===== config.mk =====
export PLATFORM = asap7
export DESIGN_NAME = caliptra_ss_lc_pwr_seq
export DESIGN_NICKNAME = d
export VERILOG_FILES = /design/src/rtl/caliptra_ss_lc_pwr_seq.sv
export SDC_FILE = /design/constraint.sdc
export NUM_CORES = 1
export LEC_CHECK = 0
export ABC_AREA = 1
export BUFFER_PORTS_ARGS = -buffer_cell BUFx2_ASAP7_75t_R
export CAP_MARGIN = 20
export CORE_MARGIN = 1.2
export CORE_UTILIZATION = 35
export CORNER = BC
export CTS_CLUSTER_SIZE = 25
export DETAILED_ROUTE_END_ITERATION = 8
export PLACE_DENSITY_LB_ADDON = 0.08
export SYNTH_ARGS = -nofsm -noshare
export SYNTH_HDL_FRONTEND = slang
export SYNTH_SLANG_ARGS = --single-unit
export TNS_END_PERCENT = 50

===== constraint.sdc =====
# times in ps, capacitances in fF
create_clock -name clk -period 520 [get_ports clk]
set_input_delay 52 -clock clk [delete_from_list [all_inputs] [get_ports clk]]
set_output_delay 52 -clock clk [all_outputs]
set_load 1 [all_outputs]

===== src/rtl/caliptra_ss_lc_pwr_seq.sv =====
// Power-manager sequencer for the LC controller: settle delay, init request, done tracking, re-init reset pulse.
// Optional INIT timeout (ERR state) enabled by defining CALIPTRA_SS_LC_PWR_SEQ_TIMEOUT_EN.

package pwrmgr_pkg;
    typedef struct packed {
        logic caliptra_ss_lc_init;
    } pwr_caliptra_ss_lc_req_t;

    typedef struct packed {
        logic caliptra_ss_lc_done;
    } pwr_caliptra_ss_lc_rsp_t;
endpackage

module caliptra_ss_lc_pwr_seq #(
    parameter int INIT_DELAY   = 500,
    parameter int RST_HOLD     = 20,
    parameter int DONE_TIMEOUT = 4096
) (
    input  logic                                clk,
    input  logic                                reset,
    input  logic                                cptra_pwrgood,
    input  logic                                reinit_req_i,
    output pwrmgr_pkg::pwr_caliptra_ss_lc_req_t pwr_caliptra_ss_lc_i,
    input  pwrmgr_pkg::pwr_caliptra_ss_lc_rsp_t pwr_caliptra_ss_lc_o,
    output logic                                lc_rst_n_o,
    output logic                                init_done_o,
    output logic                                init_err_o,
    output logic                                busy_o
);

`ifdef CALIPTRA_SS_LC_PWR_SEQ_TIMEOUT_EN
    localparam bit TIMEOUT_EN = 1'b1;
`else
    localparam bit TIMEOUT_EN = 1'b0;
`endif

    // DONE_TIMEOUT only sizes the counter when the timeout is built in.
    localparam int MAX_DR  = (INIT_DELAY > RST_HOLD) ? INIT_DELAY : RST_HOLD;
    localparam int MAX_TO  = TIMEOUT_EN ? DONE_TIMEOUT : 1;
    localparam int CNT_MAX = (MAX_DR > MAX_TO) ? MAX_DR : MAX_TO;
    localparam int CNT_W   = $clog2(CNT_MAX) + 1;

    localparam logic [2:0] ST_IDLE    = 3'd0;
    localparam logic [2:0] ST_SETTLE  = 3'd1;
    localparam logic [2:0] ST_INIT    = 3'd2;
    localparam logic [2:0] ST_DONE    = 3'd3;
    localparam logic [2:0] ST_RSTHOLD = 3'd4;
    localparam logic [2:0] ST_ERR     = 3'd5;

    logic [2:0]       state_q;
    logic [2:0]       state_d;
    logic [CNT_W-1:0] cnt_q;
    logic [CNT_W-1:0] cnt_d;
    logic             lc_done;
    logic             init_q;
    logic             err_q;

    assign lc_done = pwr_caliptra_ss_lc_o.caliptra_ss_lc_done;

    always_comb begin
        state_d = state_q;
        case (state_q)
            ST_IDLE: begin
                if (cptra_pwrgood) state_d = ST_SETTLE;
            end
            ST_SETTLE: begin
                if (cnt_q == CNT_W'(INIT_DELAY - 1)) state_d = ST_INIT;
            end
            ST_INIT: begin
                if (lc_done) begin
                    state_d = ST_DONE;
                end
`ifdef CALIPTRA_SS_LC_PWR_SEQ_TIMEOUT_EN
                else if (cnt_q == CNT_W'(DONE_TIMEOUT - 1)) begin
                    state_d = ST_ERR;
                end
`endif
            end
            ST_DONE: begin
                if (reinit_req_i) state_d = ST_RSTHOLD;
            end
            ST_RSTHOLD: begin
                if (cnt_q == CNT_W'(RST_HOLD - 1)) state_d = ST_SETTLE;
            end
            ST_ERR: begin
                if (reinit_req_i) state_d = ST_RSTHOLD;
            end
            default: state_d = ST_IDLE;
        endcase
        // Power-good loss beats every other transition, including a re-init.
        if (!cptra_pwrgood) state_d = ST_IDLE;
    end

    // Only counting states advance the counter, so each compare terminates it before wrap.
    always_comb begin
        cnt_d = cnt_q;
        if (state_d != state_q) begin
            cnt_d = '0;
        end else if (state_q == ST_SETTLE || state_q == ST_RSTHOLD ||
                     (TIMEOUT_EN && state_q == ST_INIT)) begin
            cnt_d = cnt_q + CNT_W'(1);
        end
    end

    // Outputs are flopped from the next-state decode so they align with the state register.
    always_ff @(posedge clk or posedge reset) begin
        if (reset) begin
            state_q     <= ST_IDLE;
            cnt_q       <= '0;
            lc_rst_n_o  <= 1'b0;
            init_q      <= 1'b0;
            init_done_o <= 1'b0;
            err_q       <= 1'b0;
            busy_o      <= 1'b0;
        end else begin
            state_q     <= state_d;
            cnt_q       <= cnt_d;
            lc_rst_n_o  <= (state_d == ST_SETTLE) || (state_d == ST_INIT) ||
                           (state_d == ST_DONE)   || (state_d == ST_ERR);
            init_q      <= (state_d == ST_INIT) || (state_d == ST_DONE) || (state_d == ST_ERR);
            init_done_o <= (state_d == ST_DONE);
            err_q       <= TIMEOUT_EN && (state_d == ST_ERR);
            busy_o      <= (state_d == ST_SETTLE) || (state_d == ST_INIT) ||
                           (state_d == ST_RSTHOLD);
        end
    end

    assign init_err_o = err_q;

    always_comb begin
        pwr_caliptra_ss_lc_i                     = '0;
        pwr_caliptra_ss_lc_i.caliptra_ss_lc_init = init_q;
    end

endmodule


==> summary.txt, run 1 <==
Timing
  • Setup slack after layout: approximately 300 ps
  • FMAX: ~4400 MHz
  • Fin crit share: 0.436
  • Setup TNS: 0 ps
  • Final Hold Fails: 0
  • Slew Limit Headroom: 0.658
  • RSZ-0062 raised after global routing: no
  • Skew final: 3.97 ps
  • Final slew viol count: 0
  • Period minus WS final: around 230 ps
  • Final Setup Violations: 0
  • Measured slew at the worst slew-check pin: 109 ps

Floorplan
  • Die height: about 9.5 um
  • Die Area: roughly 91 sq um
  • Site Rows: 25
  • Core ar.: approximately 48 sq um
  • Die Span X: roughly 9.5 um
  • Initial Util: 0.372
  • Ports: 10

Pwr
  • Power Density: approximately 4500 nW/um^2
  • Peak supply drop: approximately 1.5 mV
  • Pleak: 9.32 nW

Final layout
  • Area of the multi-input gates: 9.54 sq um
  • Fin nets: ~160
  • # diodes: 0
  • Layout cell share with drive strength beyond 1: 0.227
  • Reg area: 6.44 sq um
  • Most frequent cells in the layout: NAND2x1, INVx1, DFFASRHQNx1, TIEHIx1, NOR2x1
  • Fill cells: about 260
  • Most common cell after layout, fill and taps aside: NAND2x1
  • Area growth from synthesis to layout: 15.1%

Synth
  • Synth Register Bits: 17
  • Library cells used by synthesis: 30
  • Gate Count Post-Synth: between 100 and 150
  • Synth warn: 1
  • Mean post-synth cell area: ~0.14 sq um
  • Syn Std Cell Area: between 15 and 20 sq um
  • Async SR Flop Fraction: 1.00
  • Post-synth top flop: DFFASRHQNx1
  • Seq/Total Area, Yosys: 0.363

Setup path
  • Cells on worst reg2reg path: 7
  • Critical path launch point type: flip-flop
  • Worst-path cell chain: AND3x4 -> NOR2x1 -> NOR2x1 -> NAND2x1 -> NOR2x1 -> XOR2x2 -> NOR3x1
  • Critical R2R Launch: state_q[1]
  • Slowest stage cell, crit path: DFFASRHQNx1
  • Critical path launch point: state_q[1]
  • CP endpoint: cnt_q[9]
  • Worst EP arrival: between 200 and 250 ps
  • Crit path kind: reg2reg
  • R2r endpoint: cnt_q[9]
  • Peak per-stage delay on the critical path: slightly above 70 ps
  • Crit path max fanout: 7
  • CP Data Required Time: 542 ps
  • CP most frequent cell: NOR2x1
  • R2R setup slack: approximately 290 ps
  • CP Capture Type: flip-flop

Drt
  • Drt pass-1 iters: 2
  • DR DRC count: 0
  • DR iter-0 viols: 6
  • Wire per inst: between 1 and 1.5 um
  • Final wirelength: roughly 270 um
  • Via density: 4.93
  • Post-DRT Antenna Nets: 0
  • Vias: roughly 1000

Worst hold path
  • Hold Path Class: in2reg
  • HP Start: cptra_pwrgood

Clocking
  • Clk root buf: BUFx2
  • CTS tree: built
  • Num Clock Sinks: 17
  • H-tree Lvls: 1
  • # hold bufs at CTS: 0
  • Resized cells post-CTS: 0
  • Clock tree buffer depth: 2
  • Clock latency on the worst-skew pair: about 34 ps
  • Clock Pin Slew Worst Setup and Hold Paths: 25 ps
  • Post-CTS Setup Bufs: 0
  • CTS Buf Count: 3

GRT
  • Gr usage total: 0.0418
  • Grt total ovfl: 0
  • Vias in the first global route: a little under 1000
  • Wire length of the first global-routing pass: around 470 um
  • Largest net degree at the start of global routing: 18

Placed design
  • Buffers added on ports: 8
  • GPL Wtd Cong: 0.521
  • Pre-CTS WS: about 300 ps
  • Post-DP HPWL: around 210 um

Job
  • Max_cap viols: 0

Outcome
  • Status: finished clean
## state kept, by name, indices dropped and copies added, names as in the netlist
| name | flops |
|---|---|
| state_q | 3 |
| busy_o | 1 |
| init_done_o | 1 |
| lc_rst_n_o | 1 |
| cnt_q | 10 |
| pwr_caliptra_ss_lc_i | 1 |
## cells in the mapped netlist (all sizes together) (2+ instances only)
master	n	area, sq um
DFFASRHQN	17	6.44
OAI21	6	0.700
BUF	4	0.510
XOR2	5	0.816
OR4	2	0.204
AOI21	5	0.583
XNOR2	4	0.642
INV	22	1.17
NOR2	14	1.22
AND3	2	0.292
NOR3	11	1.90
NAND2	23	2.25
AND2	2	0.175
AO21	2	0.175
## metrics by stage
step | std cells | cell area [sq um] | total power [W] | hold WS, ps | utilization
6_report | 200 | 20.4 | 0.0000920 | 36.2 | 0.428
5_1_grt | 200 | 20.4 | 0.0000959 | 36.0 | 0.428
4_1_cts | 200 | 20.4 | 0.0000933 | 35.1 | 0.428
3_5_place_dp | 196 | 20.0 | 0.0000558 | 61.2 | 0.418
3_3_place_gp | 196 | 20.0 | 0.0000558 | 61.6 | 0.418
2_1_floorplan | 142 | 18.4 | 0.0000534 | 53.2 | -
## per-layer routing
layer	routed length (um)	GRT usage	vias up
M1	-	-	413
M2	110	0.0897	551
M3	143	0.0866	16
M4	10	0.0146	6
M5	6	0.0114	0
M6	0	0	0
M7	0	0	-
## layout make-up
cell class / count / share of cell area
multi-input cells: 81 / 0.467
flip-flops and latches: 17 / 0.315
well taps: 50 / 0.0714
inverters: 22 / 0.0571
tie cells: 18 / 0.0385
repair buffers: 8 / 0.0286
clock buffers: 4 / 0.0221
## report_power, final
part,total [W],switching (W),leakage (nW),internal [W]
Clock,0.0000374,0.0000166,0.359,0.0000208
Sequential,0.0000351,0.00000294,1.75,0.0000322
Combinational,0.0000195,0.0000120,7.21,0.00000752
Total,0.0000920,0.0000316,9.32,0.0000605
## kinds of logic after synthesis
family / share of synthesized area
flip-flops: 0.363
buffers and inverters: 0.0945
XOR/XNOR: 0.0822
AO/OA/AOI/OAI: 0.0953
AND/OR/NAND/NOR: 0.360
other: 0.00493
## worst min path at each step
stage | endpoint | cells after the start
6_report | state_q[0] | 3
5_1_grt | state_q[0] | 3
3_5_place_dp | cnt_q[9] | 2
3_3_place_gp | cnt_q[9] | 2
2_1_floorplan | state_q[0] | 2
4_1_cts | state_q[0] | 3
## critical path: cells and delay by family (launching register included)
family	cells	cell delay, ps
AND/OR/NAND/NOR	6	120
XOR/XNOR	1	22
flip-flops	1	71
(Power assumes the default switching activity.)
==> run 2: changes to the inputs <==
Settings changed: ABC_AREA 1 to 0.
Clock period 520 ps to 230 ps, I/O delays scaled along.
==> summary.txt, run 2 <==
Outcome
  • Status: finished clean

Timing
  • Period minus WS final: 220 ps (-6.11 ps)
  • Final Setup Violations: 0 (unchanged)
  • Fin crit share: 0.958 (+0.523)
  • Slew Limit Headroom: 0.674 (+0.0161)
  • Setup slack after layout: 9.59 ps (-284 ps)
  • Hold Slack: 9.32 ps (-26.8 ps)
  • Measured slew at the worst slew-check pin: 104 ps (-5.15 ps)
  • RSZ-0062 raised after global routing: no
  • Skew final: 2.27 ps (-1.70 ps)
  • Final slew viol count: 0 (unchanged)
  • Setup TNS: 0 ps (unchanged)
  • Final Hold Fails: 0 (unchanged)
  • FMAX: 4540 MHz (+2.8%)

Setup path
  • Worst-path cell chain: BUFx3 -> OR3x1 -> AOI21x1 -> AO211x2 -> AO21x1 -> OA221x2 -> AND3x2
  • Slowest stage cell, crit path: DFFASRHQNx1
  • Worst EP arrival: 241 ps (-7 ps)
  • Crit path max fanout: 6 (-1)
  • Peak per-stage delay on the critical path: 59 ps (-12 ps)
  • Cells on worst reg2reg path: 7 (unchanged)
  • Critical path's top delay family: compound AO/OA/AOI/OAI gates
  • WP depth: 7 (unchanged)
  • CP Data Required Time: 250 ps (-291 ps)
  • WP buf/inv: 1 (+1)
  • Critical path launch point type: flip-flop
  • R2R setup slack: 10 ps (-284 ps)
  • Crit path kind: reg2reg
  • CP Capture Type: flip-flop

Clocking
  • Post-CTS Setup Bufs: 0 (unchanged)
  • Clock Pin Slew Worst Setup and Hold Paths: 22 ps (-3 ps)
  • CTS Buf Count: 3 (unchanged)
  • H-tree Lvls: 1 (unchanged)
  • CTS tree: built
  • # hold bufs at CTS: 0 (unchanged)
  • Clock latency on the worst-skew pair: 33 ps (about the same)
  • Clk root buf: BUFx2
  • Num Clock Sinks: 17 (unchanged)
  • Clock tree buffer depth: 2 (unchanged)
  • Resized cells post-CTS: 0 (unchanged)

Pwr
  • Overall Power: 0.000184 W (+100%)
  • Combinational power share: 0.246 (+0.034)
  • Sequential group share of total power: 0.434 (+0.053)
  • Peak supply drop: 2.64 mV (+81%)
  • Clock power frac: 0.320 (-0.086)
  • Power Density: 9720 nW/um^2 (+120%)
  • Sw frac: 0.352 (+0.00903)
  • Sw Pwr: 0.0000648 W (+110%)
  • Internal power: 0.000119 W (+97%)
  • Pleak: 9.82 nW (+5.3%)

Final layout
  • Fin nets: 150 (-3.8%)
  • Max reg flops: 10 (unchanged)
  • Layout cell share with drive strength beyond 1: 0.361 (+0.134)
  • # diodes: 0 (unchanged)
  • Register with the most flip-flops: cnt_q
  • Biggest regs: cnt_q: 10 flops, state_q: 3 flops
  • Most frequent cells in the layout: DFFASRHQNx1, TIEHIx1, BUFx3
  • Post-Route Utilization: 0.471 (+0.0429)
  • Area growth from synthesis to layout: 25.3%

Synth
  • Syn Std Cell Area: 15.1 sq um (-15%)
  • Post-synth top cells: DFFASRHQNx1, INVx1, AND2x2
  • Synth warn: 1 (unchanged)
  • Count leader, synth: DFFASRHQNx1
  • Synth Register Bits: 17 (unchanged)
  • Area leader, netlist: DFFASRHQNx1
  • Gate Count Post-Synth: 106 (-16%)
  • Post-synth top flop: DFFASRHQNx1
  • Library cells used by synthesis: 31 (+3.3%)
  • Seq/Total Area, Yosys: 0.426 (+0.0630)
  • Mean post-synth cell area: 0.143 sq um (+1.3%)
  • Synth area leaders: DFFASRHQNx1, AND2x2, XOR2x2
  • Synth top area share: 0.426 (+0.0630)
  • Async SR Flop Fraction: 1.00 (unchanged)

Drt
  • Drt pass-1 iters: 2 (unchanged)
  • DR DRC count: 0 (unchanged)
  • Final wirelength: 275 um (+1.5%)
  • Via density: 5.66 (+15%)
  • Vias: 1076 (+9.1%)
  • DR iter-0 viols: 25 (+19)
  • Post-DRT Antenna Nets: 0 (unchanged)
  • Wire per inst: 1.45 um (+6.8%)

Job
  • Max_cap viols: 0 (unchanged)

Floorplan
  • Site Rows: 23 (-8.0%)
  • Die height: 8.97 um (-5.8%)
  • Die Area: 80.5 sq um (-11%)
  • Core ar.: 40.2 sq um (-16%)
  • Initial Util: 0.376 (+0.00410)
  • Ports: 10 (unchanged)
  • Die Span X: 8.97 um (-5.8%)

Placed design
  • Pre-CTS WS: 5.68 ps (-290 ps)
  • Post-DP HPWL: 200 um (-5.5%)
  • Buffers added on ports: 8 (unchanged)
  • GPL Wtd Cong: 0.484 (-7.2%)

GRT
  • Gr usage total: 0.0454 (+0.00359)
  • Vias in the first global route: 1027 (+3.9%)
  • Grt total ovfl: 0 (unchanged)
  • Wire length of the first global-routing pass: 463 um (-0.86%)
  • Largest net degree at the start of global routing: 18 (unchanged)

Worst hold path
  • Hold Path Stages: 2 (-1)
  • Hold Path Class: in2reg
==> run 2: layout make-up <==
| type | instances | area (sq um) |
|---|---|---|
| Clock buffer | 4 | 0.292 |
| Fill cell | 220 | 21.3 |
| Inverter | 13 | 0.569 |
| Multi-Input combinational cell | 70 | 7.70 |
| Sequential cell | 17 | 6.44 |
| Tap cell | 46 | 1.34 |
| Tie cell | 18 | 0.787 |
| Timing Repair Buffer | 22 | 1.81 |
==> run 2: final timing paths <==
check / from / end
max in group asynchronous: reset / state_q[1]
setup / recovery: state_q[0] / cnt_q[8]
hold / removal: cptra_pwrgood / state_q[2]
hold reg to reg: cnt_q[2] / cnt_q[2]
min in group asynchronous: reset / busy_o
setup reg to reg: state_q[0] / cnt_q[8]
==> run 2: through the flow <==
| step | cells | cell area [sq um] |
|---|---|---|
| finish | 190 | 18.9 |
| CTS | 186 | 18.4 |
| detailed placement | 182 | 18.2 |
| global route | 190 | 18.9 |
| floorplan | 122 | 15.8 |
| global placement | 182 | 18.2 |
==> run 2: power groups by stage <==
stage	Sequential [W]	Combinational, W	Clock [W]
6_report	0.0000799	0.0000453	0.0000589
5_1_grt	0.0000805	0.0000485	0.0000650
4_1_cts	0.0000799	0.0000431	0.0000607
3_5_place_dp	0.0000822	0.0000430	0
3_3_place_gp	0.0000822	0.0000430	0
2_1_floorplan	0.0000821	0.0000345	0
==> run 2: routing by layer <==
metal,global-route usage,vias up,routed length (um)
M7,0,-,0
M5,0.0158,0,7
M2,0.100,607,111
M6,0,0,0
M4,0.0130,9,16
M3,0.0916,39,139
M1,-,421,-
==> run 2: cell families (layout without fill, tap and decap cells) <==
family,after synthesis,in the layout,share of synthesized area
other,2,18,0.00579
AOI/OAI and AO/OA,20,21,0.164
xor gates and xnor gates,7,7,0.0752
buffers and inverters,18,39,0.0743
and+or+nand+nor,42,42,0.255
DFF,17,17,0.426
